===== src/rtl/softmax_pkg.sv =====
// rtl/softmax_pkg.sv - FP32 constants, exponent bounds and state encoding shared by the softmax exponent sequencer
package softmax_pkg;

   localparam logic [31:0] FP_ONE  = 32'h3f800000;
   localparam logic [31:0] FP_INF  = 32'h7f800000;
   localparam logic [31:0] FP_QNAN = 32'h7fc00000;
   localparam logic [31:0] FP_ZERO = 32'h00000000;

   localparam logic [7:0] EXP_LO = 8'd123;
   localparam logic [7:0] EXP_HI = 8'd132;

   typedef enum logic [2:0] {
      ST_IDLE,
      ST_FETCH,
      ST_RUN,
      ST_GAP,
      ST_ERST,
      ST_NEXT,
      ST_SUMW,
      ST_FIN
   } state_e;

   typedef enum logic [1:0] {
      CLS_ONE,
      CLS_OVF,
      CLS_ENG
   } cls_e;

   // Small inputs round to exp(x)=1.0; large ones saturate and are flagged.
   function automatic cls_e classify(input logic [7:0] e);
      if (e <= EXP_LO) return CLS_ONE;
      if (e >= EXP_HI) return CLS_OVF;
      return CLS_ENG;
   endfunction

endpackage


===== src/rtl/softmax_exp_sched_if.sv =====
// rtl/softmax_exp_sched_if.sv - start/done handshake and reset toward the iterative exponent engine
interface softmax_exp_sched_if;

   logic        exp_start;
   logic [31:0] exp_in;
   logic        exp_rst_n;
   logic [31:0] exp_result;
   logic        exp_done;

   modport master (
      output exp_start, exp_in, exp_rst_n,
      input  exp_result, exp_done
   );

   modport slave (
      input  exp_start, exp_in, exp_rst_n,
      output exp_result, exp_done
   );

endinterface


===== src/rtl/softmax_exp_sched_add.sv =====
// rtl/softmax_exp_sched_add.sv - FP32 accumulator adder for non-negative operands, round to nearest even
// Only built when SOFTMAX_EXP_SUM_EN is defined; denormal operands are flushed to zero.
`ifdef SOFTMAX_EXP_SUM_EN
module softmax_exp_sched_add
   import softmax_pkg::*;
(
   input  logic [31:0] a,
   input  logic [31:0] b,
   output logic [31:0] y
);

   logic [31:0] big;
   logic [31:0] small;
   logic [7:0]  eb;
   logic [7:0]  es;
   logic [7:0]  sh;
   logic [23:0] mb;
   logic [23:0] ms;
   logic [49:0] shifted;
   logic [24:0] msum;
   logic [23:0] mant;
   logic [24:0] rnd;
   logic [22:0] mant_r;
   logic [8:0]  e;
   logic        g;
   logic        s;

   always_comb begin
      big     = (a[30:0] >= b[30:0]) ? a : b;
      small   = (a[30:0] >= b[30:0]) ? b : a;
      eb      = big[30:23];
      es      = small[30:23];
      mb      = {1'b1, big[22:0]};
      ms      = (es == 8'd0) ? 24'd0 : {1'b1, small[22:0]};
      sh      = ((eb - es) > 8'd31) ? 8'd31 : (eb - es);
      shifted = {ms, 26'd0} >> sh;
      msum    = {1'b0, mb} + {1'b0, shifted[49:26]};
      if (msum[24]) begin
         mant = msum[24:1];
         g    = msum[0];
         s    = shifted[25] | (|shifted[24:0]);
         e    = {1'b0, eb} + 9'd1;
      end else begin
         mant = msum[23:0];
         g    = shifted[25];
         s    = |shifted[24:0];
         e    = {1'b0, eb};
      end
      rnd = {1'b0, mant} + {24'd0, g & (s | mant[0])};
      if (rnd[24]) e = e + 9'd1;
      mant_r = rnd[24] ? rnd[23:1] : rnd[22:0];
      if (eb == 8'hff)       y = (big[22:0] != 23'd0) ? FP_QNAN : FP_INF;
      else if (eb == 8'd0)   y = FP_ZERO;
      else if (e >= 9'd255)  y = FP_INF;
      else                   y = {big[31], e[7:0], mant_r};
   end

endmodule
`endif


===== src/rtl/softmax_exp_sched.sv =====
// rtl/softmax_exp_sched.sv - runs N FP32 softmax scores one at a time through the shared exponent engine
// SOFTMAX_EXP_SUM_EN adds a running FP32 sum of the results on the sum port.
module softmax_exp_sched
   import softmax_pkg::*;
#(
   parameter int N   = 8,
   parameter int AW  = $clog2(N),
   parameter int TMO = 64
) (
   input  logic          clk,
   input  logic          rstn,
   input  logic          wr_en,
   input  logic [AW-1:0] wr_addr,
   input  logic [31:0]   wr_data,
   input  logic          start,
   output logic          busy,
   output logic          done,
   output logic          err,
   input  logic [AW-1:0] rd_addr,
   output logic [31:0]   rd_data,
`ifdef SOFTMAX_EXP_SUM_EN
   output logic [31:0]   sum,
`endif
   softmax_exp_sched_if.master eng
);

   localparam int TW = $clog2(TMO + 1);

   state_e        state_q, state_d;
   logic [AW-1:0] idx_q, idx_d;
   logic [TW-1:0] cnt_q, cnt_d;
   logic          err_q, err_d;
   logic [31:0]   in_buf_q  [N];
   logic [31:0]   res_buf_q [N];
   logic          res_we;
   logic [31:0]   res_wdata;
   logic [31:0]   cur;

   assign cur = in_buf_q[idx_q];

   always_comb begin
      state_d   = state_q;
      idx_d     = idx_q;
      cnt_d     = cnt_q;
      err_d     = err_q;
      res_we    = 1'b0;
      res_wdata = FP_ZERO;
      case (state_q)
         ST_IDLE: begin
            if (start) begin
               state_d = ST_FETCH;
               idx_d   = '0;
               err_d   = 1'b0;
            end
         end
         ST_FETCH: begin
            cnt_d = '0;
            case (classify(cur[30:23]))
               CLS_ONE: begin
                  res_we    = 1'b1;
                  res_wdata = FP_ONE;
                  state_d   = ST_NEXT;
               end
               CLS_OVF: begin
                  res_we    = 1'b1;
                  res_wdata = cur[31] ? FP_ZERO : FP_INF;
                  err_d     = 1'b1;
                  state_d   = ST_NEXT;
               end
               default: state_d = ST_RUN;
            endcase
         end
         ST_RUN: begin
            // Capture on the done cycle: the engine reloads its result on the following one.
            if (eng.exp_done) begin
               res_we    = 1'b1;
               res_wdata = eng.exp_result;
               cnt_d     = '0;
               state_d   = ST_GAP;
            end else if (cnt_q == TW'(TMO - 1)) begin
               res_we    = 1'b1;
               res_wdata = FP_QNAN;
               err_d     = 1'b1;
               cnt_d     = '0;
               state_d   = ST_ERST;
            end else begin
               cnt_d = cnt_q + TW'(1);
            end
         end
         ST_GAP: state_d = ST_NEXT;
         ST_ERST: begin
            if (cnt_q == TW'(1)) begin
               cnt_d   = '0;
               state_d = ST_NEXT;
            end else begin
               cnt_d = cnt_q + TW'(1);
            end
         end
         ST_NEXT: begin
            if (idx_q == AW'(N - 1)) begin
`ifdef SOFTMAX_EXP_SUM_EN
               state_d = ST_SUMW;
`else
               state_d = ST_FIN;
`endif
            end else begin
               idx_d   = idx_q + AW'(1);
               state_d = ST_FETCH;
            end
         end
         ST_SUMW: state_d = ST_FIN;
         ST_FIN:  state_d = ST_IDLE;
         default: state_d = ST_IDLE;
      endcase
   end

   always_ff @(posedge clk or negedge rstn) begin
      if (!rstn) begin
         state_q <= ST_IDLE;
         idx_q   <= '0;
         cnt_q   <= '0;
         err_q   <= 1'b0;
      end else begin
         state_q <= state_d;
         idx_q   <= idx_d;
         cnt_q   <= cnt_d;
         err_q   <= err_d;
      end
   end

   always_ff @(posedge clk) begin
      if (wr_en && state_q == ST_IDLE) in_buf_q[wr_addr] <= wr_data;
      if (res_we) res_buf_q[idx_q] <= res_wdata;
   end

   assign busy          = (state_q != ST_IDLE);
   assign done          = (state_q == ST_FIN);
   assign err           = err_q;
   assign rd_data       = res_buf_q[rd_addr];
   assign eng.exp_start = (state_q == ST_RUN);
   assign eng.exp_in    = (state_q == ST_RUN) ? cur : FP_ZERO;
   assign eng.exp_rst_n = (state_q != ST_ERST);

`ifdef SOFTMAX_EXP_SUM_EN
   logic        acc_pend_q;
   logic [31:0] acc_val_q;
   logic [31:0] sum_q, sum_d;
   logic [31:0] add_y;

   softmax_exp_sched_add u_add (
      .a (sum_q),
      .b (acc_val_q),
      .y (add_y)
   );

   always_comb begin
      sum_d = sum_q;
      if (state_q == ST_IDLE && start) sum_d = FP_ZERO;
      else if (acc_pend_q)             sum_d = add_y;
   end

   always_ff @(posedge clk or negedge rstn) begin
      if (!rstn) begin
         acc_pend_q <= 1'b0;
         acc_val_q  <= FP_ZERO;
         sum_q      <= FP_ZERO;
      end else begin
         acc_pend_q <= res_we;
         acc_val_q  <= res_wdata;
         sum_q      <= sum_d;
      end
   end

   assign sum = sum_q;
`endif

endmodule


===== src/flat_wrapper.sv =====
// flat-port wrapper written by rule: the top's interface ports become plain ports
module softmax_exp_sched_flat import softmax_pkg::*;
#(
   parameter int N   = 8,
   parameter int AW  = $clog2(N),
   parameter int TMO = 64
)
  (clk, rstn, wr_en, wr_addr, wr_data, start, busy, done, err, rd_addr, rd_data, eng_exp_start, eng_exp_in, eng_exp_rst_n, eng_exp_result, eng_exp_done);
  softmax_exp_sched_if eng_i ();
  input  logic clk;
  input  logic rstn;
  input  logic wr_en;
  input  logic [AW-1:0] wr_addr;
  input  logic [31:0] wr_data;
  input  logic start;
  output logic busy;
  output logic done;
  output logic err;
  input  logic [AW-1:0] rd_addr;
  output logic [31:0] rd_data;
  output wire logic [$bits(eng_i.exp_start)-1:0] eng_exp_start;
  output wire logic [$bits(eng_i.exp_in)-1:0] eng_exp_in;
  output wire logic [$bits(eng_i.exp_rst_n)-1:0] eng_exp_rst_n;
  input wire logic [$bits(eng_i.exp_result)-1:0] eng_exp_result;
  input wire logic [$bits(eng_i.exp_done)-1:0] eng_exp_done;
  assign eng_exp_start = eng_i.exp_start;
  assign eng_exp_in = eng_i.exp_in;
  assign eng_exp_rst_n = eng_i.exp_rst_n;
  assign eng_i.exp_result = eng_exp_result;
  assign eng_i.exp_done = eng_exp_done;
  softmax_exp_sched #(.N(N), .AW(AW), .TMO(TMO)) u_core (.clk(clk), .rstn(rstn), .wr_en(wr_en), .wr_addr(wr_addr), .wr_data(wr_data), .start(start), .busy(busy), .done(done), .err(err), .rd_addr(rd_addr), .rd_data(rd_data), .eng(eng_i));
endmodule

===== config.mk =====
export PLATFORM = ihp-sg13g2
export DESIGN_NAME = softmax_exp_sched_flat
export DESIGN_NICKNAME = d
export VERILOG_FILES = /design/src/rtl/softmax_pkg.sv /design/src/rtl/softmax_exp_sched_if.sv /design/src/rtl/softmax_exp_sched_add.sv /design/src/rtl/softmax_exp_sched.sv /design/src/flat_wrapper.sv
export SDC_FILE = /design/constraint.sdc
export NUM_CORES = 1
export LEC_CHECK = 0
export ABC_AREA = 1
export ABC_CLOCK_PERIOD_IN_PS = 1800
export BUFFER_PORTS_ARGS = -buffer_cell sg13g2_buf_4
export CAP_MARGIN = 20
export CORE_ASPECT_RATIO = 1.4
export CORE_UTILIZATION = 40
export CTS_BUF_LIST = sg13g2_buf_16
export DETAILED_ROUTE_END_ITERATION = 6
export PLACE_DENSITY_LB_ADDON = 0.3
export SKIP_CTS_REPAIR_TIMING = 1
export SLEW_MARGIN = 30
export SYNTH_ARGS = -nofsm -noshare
export SYNTH_HDL_FRONTEND = slang
export SYNTH_SLANG_ARGS = --single-unit

===== constraint.sdc =====
create_clock -name clk -period 1.8 [get_ports clk]
set_input_delay 0.09 -clock clk [delete_from_list [all_inputs] [get_ports clk]]
set_output_delay 0.09 -clock clk [all_outputs]
set_load 0.02 [all_outputs]

Yosys cells after proc, flatten, opt, wreduce, memory -nomap -nowiden. Memory sizes are Yosys's and may differ from the RTL's. Cells that the tools add are included.

Output and inout bits: 69. RAM bits: 512. Memories kept: 2. Register bits after elaboration: 14. Word-level logic and storage cells: 83. Input bits: 75.

Memory list: u_core.in_buf_q (words 8, bits a word 32, rd ports 1, clocked after Yosys merged registers in 0, wr ports 1, RTL line softmax_exp_sched.sv:33) `logic [31:0] in_buf_q [N];`; u_core.res_buf_q (words 8, bits a word 32, rd ports 1, clocked after Yosys merged registers in 0, wr ports 1, RTL line softmax_exp_sched.sv:34) `logic [31:0] res_buf_q [N];`.

$add $sub $neg: 2. Muxes and demuxes: 43. Equality and inequality tests: 19. Reduce and logical (&&, ||, !) cells: 11. $lt $le $gt $ge: 2.

Operators by type and width (number): one-hot mux 32 bit (2 select lines) (2); two-way mux 32 bit (2); two-way mux 31 bit (2); two-way mux 3 bit (8); one-hot mux 3 bit (8 select lines) (1); two-way mux 7 bit (3); one-hot mux 7 bit (3 select lines) (1); two-way mux 1 bit (16); equality test 3 bit, second input constant (5); two-way mux 2 bit (5); nonzero test 3 bit (3); >= comparator 8 bit, second input constant (1); <= comparator 8 x 7 -> 1 bit, second input constant (1); adder 7 x 1 -> 7 bit, second input constant (1); equality test 7 x 1 -> 1 bit, second input constant (1); equality test 7 x 6 -> 1 bit, second input constant (1); equality test 3 x 2 -> 1 bit, second input constant (2); inequality test 2 x 1 -> 1 bit, second input constant (3); inequality test 2 bit, second input constant (3); one-hot mux 3 bit (2 select lines) (1); AND reduction 3 bit (2); AND reduction 5 bit (1); adder 3 x 1 -> 3 bit, second input constant (1); equality test 3 x 1 -> 1 bit, second input constant (1); 10 further kinds (10).

Logic depth before layout (Yosys ltp). Gate-level depths: netlist of run 1. An unclocked memory read counts as a cell.

Depth in word-level cells: 15. Mapped depth: 22. Gate-level depth less buffers: 16.

Worst setup path before layout of run 1. OpenSTA, ideal clock, no wires.

Kind: register to register. From: register u_core.idx_q[0]. To: memory u_core.res_buf_q[6][23]. Stages on the path, launching flop included: 22. Data arrival time: 1.500 ns. Buffers on the path: 7. Period minus slack after synthesis: 1.619 ns. Data required time: 1.682 ns. Setup time: 0.118 ns. Setup slack: 0.181 ns. Cell sequence: dfrbpq_1 > buf_8 > nand2_2 > buf_8 > nor2_2 > buf_8 > nand2_2 > o21ai_1 > nor2_1 > and2_1 > buf_4 > inv_4 > nand2_2 > nand2_2 > nand2_2 > nand2_2 > buf_16 > nand3_1 > buf_8 > buf_16 > nand2_2 > nand2_2.

Longest elaborated chain between the ends: 14. Elaborated cells on any way between the ends: 22. Classes of those cells: order compare (2); eq/ne (1); mux (16); reduce/logical (2); memory (1).

Ends and longest elaborated chain: start: declaration (RTL line softmax_exp_sched.sv:30) `logic [AW-1:0] idx_q, idx_d;`; start signal: assignment (RTL line softmax_exp_sched.sv:125) `idx_q <= idx_d;`; memory read (8 x 32 bit); >= comparator 8 bit (RTL line softmax_pkg.sv:32) `if (e >= EXP_HI) return CLS_OVF;`; two-way mux 1 bit (2 in a row) (RTL line softmax_pkg.sv:32); two-way mux 1 bit (RTL line softmax_exp_sched.sv:48) `case (state_q)`; two-way mux 2 bit (RTL line softmax_pkg.sv:33) `return CLS_ENG;`; two-way mux 2 bit (RTL line softmax_pkg.sv:32); two-way mux 2 bit (RTL line softmax_exp_sched.sv:48); equality test 2 x 1 -> 1 bit or zero test 2 bit (tied branches) (RTL line softmax_exp_sched.sv:58) `case (classify(cur[30:23]))`; OR reduction 2 bit (no source line); two-way mux 1 bit (RTL line softmax_exp_sched.sv:58); one-hot mux 1 bit (2 select lines) (RTL line softmax_exp_sched.sv:48); two-way mux 1 bit (RTL line softmax_exp_sched.sv:133) `if (res_we) res_buf_q[idx_q] <= res_wdata;`; two-way mux 1 bit (not written as such) (RTL line softmax_exp_sched.sv:133); end: declaration (RTL line softmax_exp_sched.sv:34).

Several ways; a longest one is shown, not always the timed one. The select of a mux whose other input is x is not followed.

Worst setup path in the final report of run 1.
From: register u_core.idx_q[2]. To: memory u_core.res_buf_q[6][21].

The elaborated chain is that of the path after synthesis.

==> out/metrics.cfg, run 1 <==
[timing]
final-max-slew-violation-count=0
worstMarginPinSlew_ns=0.4025
min_period_ns=1.912
fin_ws_ns=-0.1118
fin_skew_ns=0.03521
period_share_pct=106.2
clock.fmax_mhz=523.1
rsz0062_at_grt=true
hold_viol=0
slew_headroom_pct=83.95
drv_fanout=1
finalSetupViolCount=203

[critical_path]
cp-start-kind=flop
path_class=reg -> reg
cp.required_ns=2.03
r2r_slack_ns=-0.11
cp_max_fo=8
r2r_start=u_core.idx_q[2]$_DFFE_PN0P_
cp-startpoint=u_core.idx_q[2]$_DFFE_PN0P_
cp.arrival_ns=2.14
cp-end-kind=flop

[logic_synthesis]
ys_top_cells_by_area=dfrbpq_1 (52%), o21ai_1 (11%), nand2_2 (7.9%)
ys.flop_type=dfrbpq_1
synth.distinct_cells=34
syn-cell-area_mm2=0.04924
ys_ff_latch=526
syn_avg_cell_area_um2=16.88
ys_top_cells_by_count=o21ai_1 (573), dfrbpq_1 (526), nand2_1 (371), nand2_2 (358), inv_1 (186)
synthCells=2918
seq_area_frac_synth_pct=52.33
synth_top_area_share_pct=52.33
yosys.cell_count.top_type=o21ai_1
yosysWarnings=1
synth_top_area_cell=dfrbpq_1

[drt]
first_iter_violations=1381
dr_total_vias=22460
vias_per_cell=5.634
drc=0
drtPass1Iterations=5
ant_nets=0
wl_um=104300
wl_per_cell_um=26.18

[place]
hpwl_um=80180
io_buffers=143
finalWeightedCongestion=0.5102
placed_cells=3827

[clock_tree]
clk_pin_slew_ns=0.03
cts_tree=done
clock-root-buffer=buf_16
insertion_delay_ns=0.36
htreeDepth=4
cts_made_buffers=83
clk_path_buf_depth=3
clkSinkCount=526

[floorplanning]
num_io_pins=144
row_count=109
fp.dieH_um=450.2
core_mm2=0.1220
n_tap_cell=0
initial_utilization_pct=40.36
fp.dieW_um=331.5
dieArea_mm2=0.1492

[global_routing]
antenna_found_initial=0
grt_pass1_wl_um=156300
grt_pass1_vias=22210
grt_start_max_net_pins=17
overflow=0
grt_use_total_pct=8.975

[cells_and_area]
fillers=6840
stdcell_count=3986
fin_util_pct=51.76
n_antenna_cell=0
layout.nets=4048
drive_above_1_share_pct=22.43
area_growth_pct=28.26

[worst_hold_path]
hold_path.class=in -> reg
hp-start=start

[outcome]
outcome=complete, but fails checks
failed_checks=max-fanout violations, negative setup slack

[flow_run]
maxCapViolations=0

[pwr]
ir_drop_uv=13690
p_leak_uw=4.134
powerDensity_mw_per_mm2=697.1

[worst max-delay path: stages, from the launching register on]
cell and delay, ns:
dfrbpq_2 0.19, buf_8 0.08, buf_1 0.11, nor2_1 0.10, nor3_2 0.06, nor2_1 0.07, nand3_1 0.10, buf_4 0.10
nor2_2 0.04, nand3_1 0.11, nand2_2 0.06, nand2_2 0.06, nand2_2 0.04, nand2_2 0.12, buf_8 0.13, buf_16 0.08
buf_8 0.08, buf_8 0.07, buf_8 0.08, nand4_1 0.05, nand2_2 0.06
[cell usage in the layout, fill, tap and decap left out, types with 30 or more instances in the layout]
cell type,count
nand3_1,47
buf_4,173
mux2_1,33
a221oi_1,52
nor2_1,110
nand4_1,129
buf_1,305
inv_1,183
a22oi_1,30
nand2_2,361
o21ai_1,573
buf_2,74
dfrbpq_1,523
buf_8,99
tiehi,512
nand2_1,368
buf_16,129
a21oi_1,129
[report_power, final]
group | switching (µW) | internal [µW] | total [µW]
Sequential | 1160 | 20300 | 21500
Clock | 3790 | 7820 | 11600
Combinational | 5870 | 5100 | 11000
Total | 10800 | 33200 | 44000
[flip-flops by register name, summed over array words and instances (netlist names)]
name              flops
u_core.in_buf_q     256
u_core.res_buf_q    256
u_core.cnt_q          7
u_core.idx_q          3
u_core.state_q        3
u_core.err            1
[logic make-up (layout without fill, tap and decap cells)]
| logic type | after synthesis | in the layout | share of synthesized area (%) |
|---|---|---|---|
| other | 1 | 512 | 0.01474 |
| DFF | 526 | 526 | 52.33 |
| muxes | 33 | 33 | 1.216 |
| and+or+nand+nor | 1111 | 1111 | 20.66 |
| AOI/OAI and AO/OA | 803 | 803 | 15.64 |
| buffers and inverters | 444 | 1001 | 10.15 |
[metal layers]
metal | vias to the layer above | wire length [µm] | GRT usage [%]
Metal1 | 11860 | - | -
Metal2 | 10170 | 58900 | 23.31
Metal3 | 416 | 42540 | 13.49
Metal4 | 6 | 2872 | 0.09655
Metal5 | - | 25 | 0
[final timing paths]
kind,cells after the start,end
worst min-delay path,4,u_core.err$_DFFE_PN0P_
min in group asynchronous,2,u_core.idx_q[0]$_DFFE_PN0P_
worst max register to register,20,u_core.res_buf_q[6][21]$_DFFE_PP_
max in group asynchronous,4,u_core.cnt_q[0]$_DFFE_PN0P_
worst min register to register,2,u_core.res_buf_q[1][13]$_DFFE_PP_
worst max-delay path,20,u_core.res_buf_q[6][21]$_DFFE_PP_
[area by class of cell]
type | instances | area (µm²) | area share, %
Clock inverter | 1 | 7.258 | 0.01149
Inverter | 191 | 1087 | 1.721
Tie cell | 512 | 3716 | 5.883
Clock buffer | 97 | 4400 | 6.966
Sequential cell | 526 | 25770 | 40.81
Timing Repair Buffer | 712 | 9656 | 15.29
Multi-Input combinational cell | 1947 | 18520 | 29.32
[stage by stage]
stage	setup WS (ns)	total power, µW	hold WS, ns	setup TNS, ns	cell area (µm²)
floorplan	0.1814	27830	0.1870	0	52950
global placement	-0.1796	30910	0.2747	-25.22	56600
detailed placement	-0.2601	31120	0.2780	-33.74	56600
CTS	-0.5038	42750	-0.09191	-42.47	61010
global route	-0.1934	45850	0.001340	-25.84	63160
finish	-0.1118	44030	0.04712	-11.45	63160
No activity file was read; power rests on OpenSTA's default activity.
==> run 2, diff against run 1 <==
--- a/config.mk
+++ b/config.mk
@@ -9,7 +9,6 @@
 export ABC_CLOCK_PERIOD_IN_PS = 1800
 export BUFFER_PORTS_ARGS = -buffer_cell sg13g2_buf_4
 export CAP_MARGIN = 20
-export CORE_ASPECT_RATIO = 1.4
 export CORE_UTILIZATION = 40
 export CTS_BUF_LIST = sg13g2_buf_16
 export DETAILED_ROUTE_END_ITERATION = 6
==> out/metrics.cfg, run 2 (synthesis gave the netlist of run 1 again) <==
[outcome]
outcome=complete, but fails checks
failed_checks=max-fanout violations, negative setup slack

[drt]
wl_um=104400  ; about the same
wl_metal4_um=2553  ; -11%
wl_per_cell_um=26.47  ; +1.1%
ant_nets=0  ; unchanged
metal2_length_um=57500  ; -2.4%
dr_total_vias=22270  ; -0.85%
drtPass1Iterations=5  ; unchanged
vias_per_cell=5.647  ; +0.23%
drc=0  ; unchanged
first_iter_violations=962  ; -30%
wl_metal3_um=44290  ; +4.1%

[timing]
hold_viol=0  ; unchanged
fin_tns_setup_ns=-8.648  ; +2.805 ns
worstMarginPinSlew_ns=0.3088  ; -0.09371 ns
finalSetupViolCount=239  ; +18%
period_share_pct=105.0  ; -1.2 points
rsz0062_at_grt=true
fin_skew_ns=0.009851  ; -0.02536 ns
min_period_ns=1.891  ; -0.02115 ns
final-max-slew-violation-count=0  ; unchanged
drv_fanout=1  ; unchanged
fin_ws_ns=-0.09063  ; +0.02115 ns
clock.fmax_mhz=528.9  ; +1.1%
slew_headroom_pct=87.68  ; +3.7 points

[cells_and_area]
area_growth_pct=28.68
n_antenna_cell=0  ; unchanged
layout_common_cells=o21ai_1 (573), dfrbpq_1 (523), tiehi (512), nand2_2 (376), nand2_1 (353)
layout.nets=4005  ; -1.1%
stdcell_count=3943  ; -1.1%
drive_above_1_share_pct=23.97  ; +1.5 points
reg_top3=u_core.in_buf_q (256), u_core.res_buf_q (256), u_core.cnt_q (7)
layout_commonest_cell=o21ai_1

[critical_path]
crit_slowest_cell=dfrbpq_2
cp-end-kind=flop
cp_common_cell=nand2_2
path_class=reg -> reg
cp.arrival_ns=2.09  ; -0.05 ns
cp-start-kind=flop
crit_chain=buf_8 > inv_4 > nor2_2 > buf_8 > nand3b_1 > nand2_1 > nand2b_2 > nor2_2 > nand3_1 > nand2_2 > nand2_2 > nand2_2 > nand2_2 > buf_8 > buf_16 > nand2_2 > buf_8 > buf_16 > o21ai_1
cp.required_ns=2.00  ; -0.03 ns
cp_max_fo=8  ; unchanged
max_stage_delay_ns=0.21  ; +0.02 ns

[place]
hpwl_um=79250  ; -1.2%
placed_cells=3796  ; -0.81%
io_buffers=143  ; unchanged
finalWeightedCongestion=0.4907  ; -3.8%

[global_routing]
grt_start_max_net_pins=17  ; unchanged
overflow=0  ; unchanged
grt_pass1_vias=22610  ; +1.8%
grt_use_total_pct=8.981  ; about the same
grt_pass1_wl_um=158300  ; +1.2%
antenna_found_initial=1  ; +1

[pwr]
comb_power_share_pct=24.9  ; about the same
p_int_uw=33120  ; -0.26%
switchingPower_uw=10850  ; +0.28%
ir_drop_uv=21380  ; +56%
powerDensity_mw_per_mm2=694.0  ; -0.45%
p_leak_uw=4.119  ; -0.36%
seqPwrFrac_pct=48.7  ; about the same
p_clk_share_pct=26.4  ; about the same
sw_frac_of_total_pct=24.67  ; +0.10 points

[floorplanning]
core_mm2=0.1219  ; -0.14%
initial_utilization_pct=40.41  ; +0.056 points
fp.dieH_um=385.9  ; -14%
dieArea_mm2=0.1489  ; -0.23%
num_io_pins=144  ; unchanged
row_count=92  ; -16%
n_tap_cell=0  ; unchanged
fp.dieW_um=385.9  ; +16%

[clock_tree]
cts_made_buffers=83  ; unchanged
cts_tree=done
insertion_delay_ns=0.34  ; -0.02 ns
clk_pin_slew_ns=0.02  ; about the same
clkSinkCount=526  ; unchanged
clock-root-buffer=buf_16
clk_path_buf_depth=3  ; unchanged
htreeDepth=4  ; unchanged

[flow_run]
maxCapViolations=0  ; unchanged

[worst_hold_path]
hold_path.class=in -> reg

[run 2: per-stage QoR]
stage	hold slack [ns]	cell area [µm²]	power (µW)	setup WS [ns]	utilization [%]
4_1_cts	-0.07721	60860	42650	-0.5133	49.94
5_1_grt	0.005091	63360	45800	-0.2266	52.00
2_1_floorplan	0.1870	52950	27830	0.1814	-
3_3_place_gp	0.2745	56450	30820	-0.2951	46.32
6_report	0.05291	63360	43970	-0.09063	52.00
3_5_place_dp	0.2781	56450	31020	-0.3915	46.33
[run 2: cell type report]
cell class / count / area, µm²
multi-input cells: 1947 / 18660
clock inverters: 1 / 7.258
clock buffers: 97 / 4400
repair buffers: 669 / 9727
flip-flops and latches: 526 / 25770
inverters: 191 / 1083
fillers: 6806 / 58490
tie cells: 512 / 3716
[run 2: path summary, 6_finish.rpt]
path | startpoint | to | slack [ns] | cells after the start
min in group asynchronous | rstn | u_core.cnt_q[3]$_DFFE_PN0P_ | 0.34 | 2
min reg2reg | u_core.res_buf_q[4][26]$_DFFE_PP_ | u_core.res_buf_q[4][26]$_DFFE_PP_ | 0.28 | 2
max in group asynchronous | rstn | u_core.idx_q[0]$_DFFE_PN0P_ | 1.14 | 3
max | u_core.idx_q[1]$_DFFE_PN0P_ | u_core.res_buf_q[4][12]$_DFFE_PP_ | -0.09 | 19
max reg2reg | u_core.idx_q[1]$_DFFE_PN0P_ | u_core.res_buf_q[4][12]$_DFFE_PP_ | -0.09 | 19
min | eng_exp_result[31] | u_core.res_buf_q[0][31]$_DFFE_PP_ | 0.05 | 3
[run 2: metal layers]
| metal | global-route usage [%] | share of wire (%) | vias up |
|---|---|---|---|
| Metal1 | - | - | 11770 |
| Metal2 | 22.44 | 55 | 10090 |
| Metal3 | 14.19 | 42 | 413 |
| Metal4 | 0.03090 | 2.4 | 2 |
| Metal5 | 0 | 0.035 | - |
[run 2: power groups by stage]
stage | combinational [µW] | sequential [µW] | clock (µW)
after floorplan | 6700 | 21100 | 0
after global routing | 12000 | 21700 | 12100
after global placement | 9330 | 21500 | 0
after CTS | 9530 | 21400 | 11700
final | 10900 | 21400 | 11600
after detailed placement | 9470 | 21500 | 0
[run 2: critical path: cells and delay by family (launching register included)]
kind	cells	cell delay (ns)
buffers and inverters	7	0.63
AO/OA/AOI/OAI	1	0.10
flip-flops	1	0.21
AND/OR/NAND/NOR	11	0.81
==> run 3, diff against run 2 <==
--- a/config.mk
+++ b/config.mk
@@ -9,9 +9,12 @@
 export ABC_CLOCK_PERIOD_IN_PS = 1800
 export BUFFER_PORTS_ARGS = -buffer_cell sg13g2_buf_4
 export CAP_MARGIN = 20
+export CELL_PAD_IN_SITES_DETAIL_PLACEMENT = 1
+export CELL_PAD_IN_SITES_GLOBAL_PLACEMENT = 1
 export CORE_UTILIZATION = 40
 export CTS_BUF_LIST = sg13g2_buf_16
 export DETAILED_ROUTE_END_ITERATION = 6
+export MAX_ROUTING_LAYER = Metal4
 export PLACE_DENSITY_LB_ADDON = 0.3
 export SKIP_CTS_REPAIR_TIMING = 1
 export SLEW_MARGIN = 30
==> out/metrics.cfg, run 3 (synthesis gave the netlist of run 1 again) <==
[clock_tree]
clk_pin_slew_ns=0.03  ; about the same
htreeDepth=4  ; unchanged
cts_tree=done
insertion_delay_ns=0.35  ; about the same
cts_made_buffers=83  ; unchanged
clkSinkCount=526  ; unchanged
clk_path_buf_depth=3  ; unchanged
clock-root-buffer=buf_16

[floorplanning]
fp.dieW_um=385.9  ; unchanged
n_tap_cell=0  ; unchanged
fp.dieH_um=385.9  ; unchanged
dieArea_mm2=0.1489  ; unchanged
num_io_pins=144  ; unchanged
core_mm2=0.1219  ; unchanged
initial_utilization_pct=40.41  ; unchanged
row_count=92  ; unchanged

[global_routing]
overflow=0  ; unchanged
grt_pass1_wl_um=170400  ; +7.7%
grt_pass1_vias=23960  ; +6.0%
antenna_found_initial=0  ; -1
grt_start_max_net_pins=17  ; unchanged
grt_use_total_pct=13.26  ; +4.3 points

[timing]
drv_fanout=1  ; unchanged
final-max-slew-violation-count=0  ; unchanged
slew_headroom_pct=83.87  ; -3.8 points
hold_viol=0  ; unchanged
min_period_ns=1.926  ; +0.03579 ns
holdWs_ns=0.04381  ; -0.009104 ns
rsz0062_at_grt=true
finalSetupViolCount=243  ; +1.7%
fin_skew_ns=0.01190  ; +0.002050 ns
clock.fmax_mhz=519.1  ; -1.9%
period_share_pct=107.0  ; +2.0 points
worstMarginPinSlew_ns=0.4044  ; +0.09559 ns
fin_ws_ns=-0.1264  ; -0.03579 ns
fin_tns_setup_ns=-13.97  ; -5.324 ns

[cells_and_area]
reg_top3=u_core.in_buf_q (256), u_core.res_buf_q (256), u_core.cnt_q (7)
area_growth_pct=30.44
fin_util_pct=52.71  ; +0.71 points
layout.nets=4030  ; +0.62%
layout_common_cells=o21ai_1 (573), dfrbpq_1 (523), tiehi (512), nand2_2 (373), nand2_1 (356)
finalInstanceArea_mm2=0.06423  ; +1.4%
n_antenna_cell=0  ; unchanged
layout_commonest_cell=o21ai_1
drive_above_1_share_pct=23.71  ; -0.25 points

[flow_run]
maxCapViolations=0  ; unchanged

[place]
post-place-ws_ns=-0.2222  ; +0.1693 ns
finalWeightedCongestion=0.5943  ; +21%
placed_cell_area_mm2=0.05646  ; about the same
io_buffers=143  ; unchanged
hpwl_um=85010  ; +7.3%

[drt]
drtPass1Iterations=5  ; unchanged
ant_nets=0  ; unchanged
wl_per_cell_um=28.98  ; +9.5%
drc=0  ; unchanged
vias_per_cell=5.721  ; +1.3%
wl_um=115000  ; +10%
first_iter_violations=1111  ; +15%
dr_total_vias=22700  ; +2.0%

[outcome]
failed_checks=max-fanout violations, negative setup slack
outcome=complete, but fails checks

[pwr]
p_leak_uw=3.726  ; -9.5%
ir_drop_uv=36850  ; +72%
powerDensity_mw_per_mm2=701.6  ; +1.1%

[critical_path]
cp.required_ns=2.02  ; +0.02 ns
cp_max_fo=8  ; unchanged
cp-end-kind=flop
cp.arrival_ns=2.15  ; +0.06 ns
path_class=reg -> reg
cp-start-kind=flop

[worst_hold_path]
hold_path.class=in -> reg

[run 3: worst paths after layout]
kind	from	to	slack (ns)	cells after the start
worst max-delay path	u_core.idx_q[0]$_DFFE_PN0P_	u_core.res_buf_q[2][16]$_DFFE_PP_	-0.13	20
worst min-delay path	eng_exp_done	u_core.state_q[1]$_DFFE_PN0P_	0.04	4
worst max register to register	u_core.idx_q[0]$_DFFE_PN0P_	u_core.res_buf_q[2][16]$_DFFE_PP_	-0.13	20
worst min register to register	u_core.res_buf_q[1][23]$_DFFE_PP_	u_core.res_buf_q[1][23]$_DFFE_PP_	0.28	2
max in group asynchronous	rstn	u_core.state_q[0]$_DFFE_PN0P_	1.11	3
min in group asynchronous	rstn	u_core.cnt_q[3]$_DFFE_PN0P_	0.32	2
[run 3: power by group]
part           switching [µW]  total, µW  internal (µW)
sequential               1200      21500          20300
clock                    3810      11600           7820
combinational            6240      11900           5700
total                   11200      45100          33800
[run 3: routing by layer]
metal / global-route usage [%] / part of all wire (%) / wire length [µm] / vias up
Metal5: - / 0 / 0 / -
Metal4: 0.02247 / 1.7 / 1982 / 0
Metal3: 15.26 / 42 / 48790 / 277
Metal2: 24.00 / 56 / 64210 / 10590
Metal1: - / - / - / 11830
[run 3: stage by stage]
stage | power [µW] | instances
6_report | 45060 | 3968
5_1_grt | 46980 | 3968
4_1_cts | 42860 | 3889
3_5_place_dp | 31160 | 3791
3_3_place_gp | 30860 | 3789
2_1_floorplan | 27830 | 3429
[run 3: area by class of cell]
type | instances | area (µm²)
Clock inverter | 1 | 7.258
Sequential cell | 526 | 25770
Inverter | 191 | 1103
Tie cell | 512 | 3716
Clock buffer | 97 | 4400
Multi-Input combinational cell | 1947 | 18650
Timing Repair Buffer | 694 | 10590
Fill cell | 7951 | 57620
[run 3: critical path: stages (launching register included)]
cell	delay, ns
dfrbpq_2	0.22
buf_1	0.09
nor2_2	0.07
buf_2	0.12
buf_1	0.09
o21ai_1	0.05
a21oi_1	0.12
nor2_1	0.05
and2_2	0.11
inv_4	0.03
nand2_2	0.05
nand2_2	0.05
nand2_2	0.06
nand2_2	0.08
buf_8	0.10
nand3_1	0.12
buf_8	0.14
buf_16	0.08
buf_16	0.08
nand2_2	0.03
nand2_2	0.05
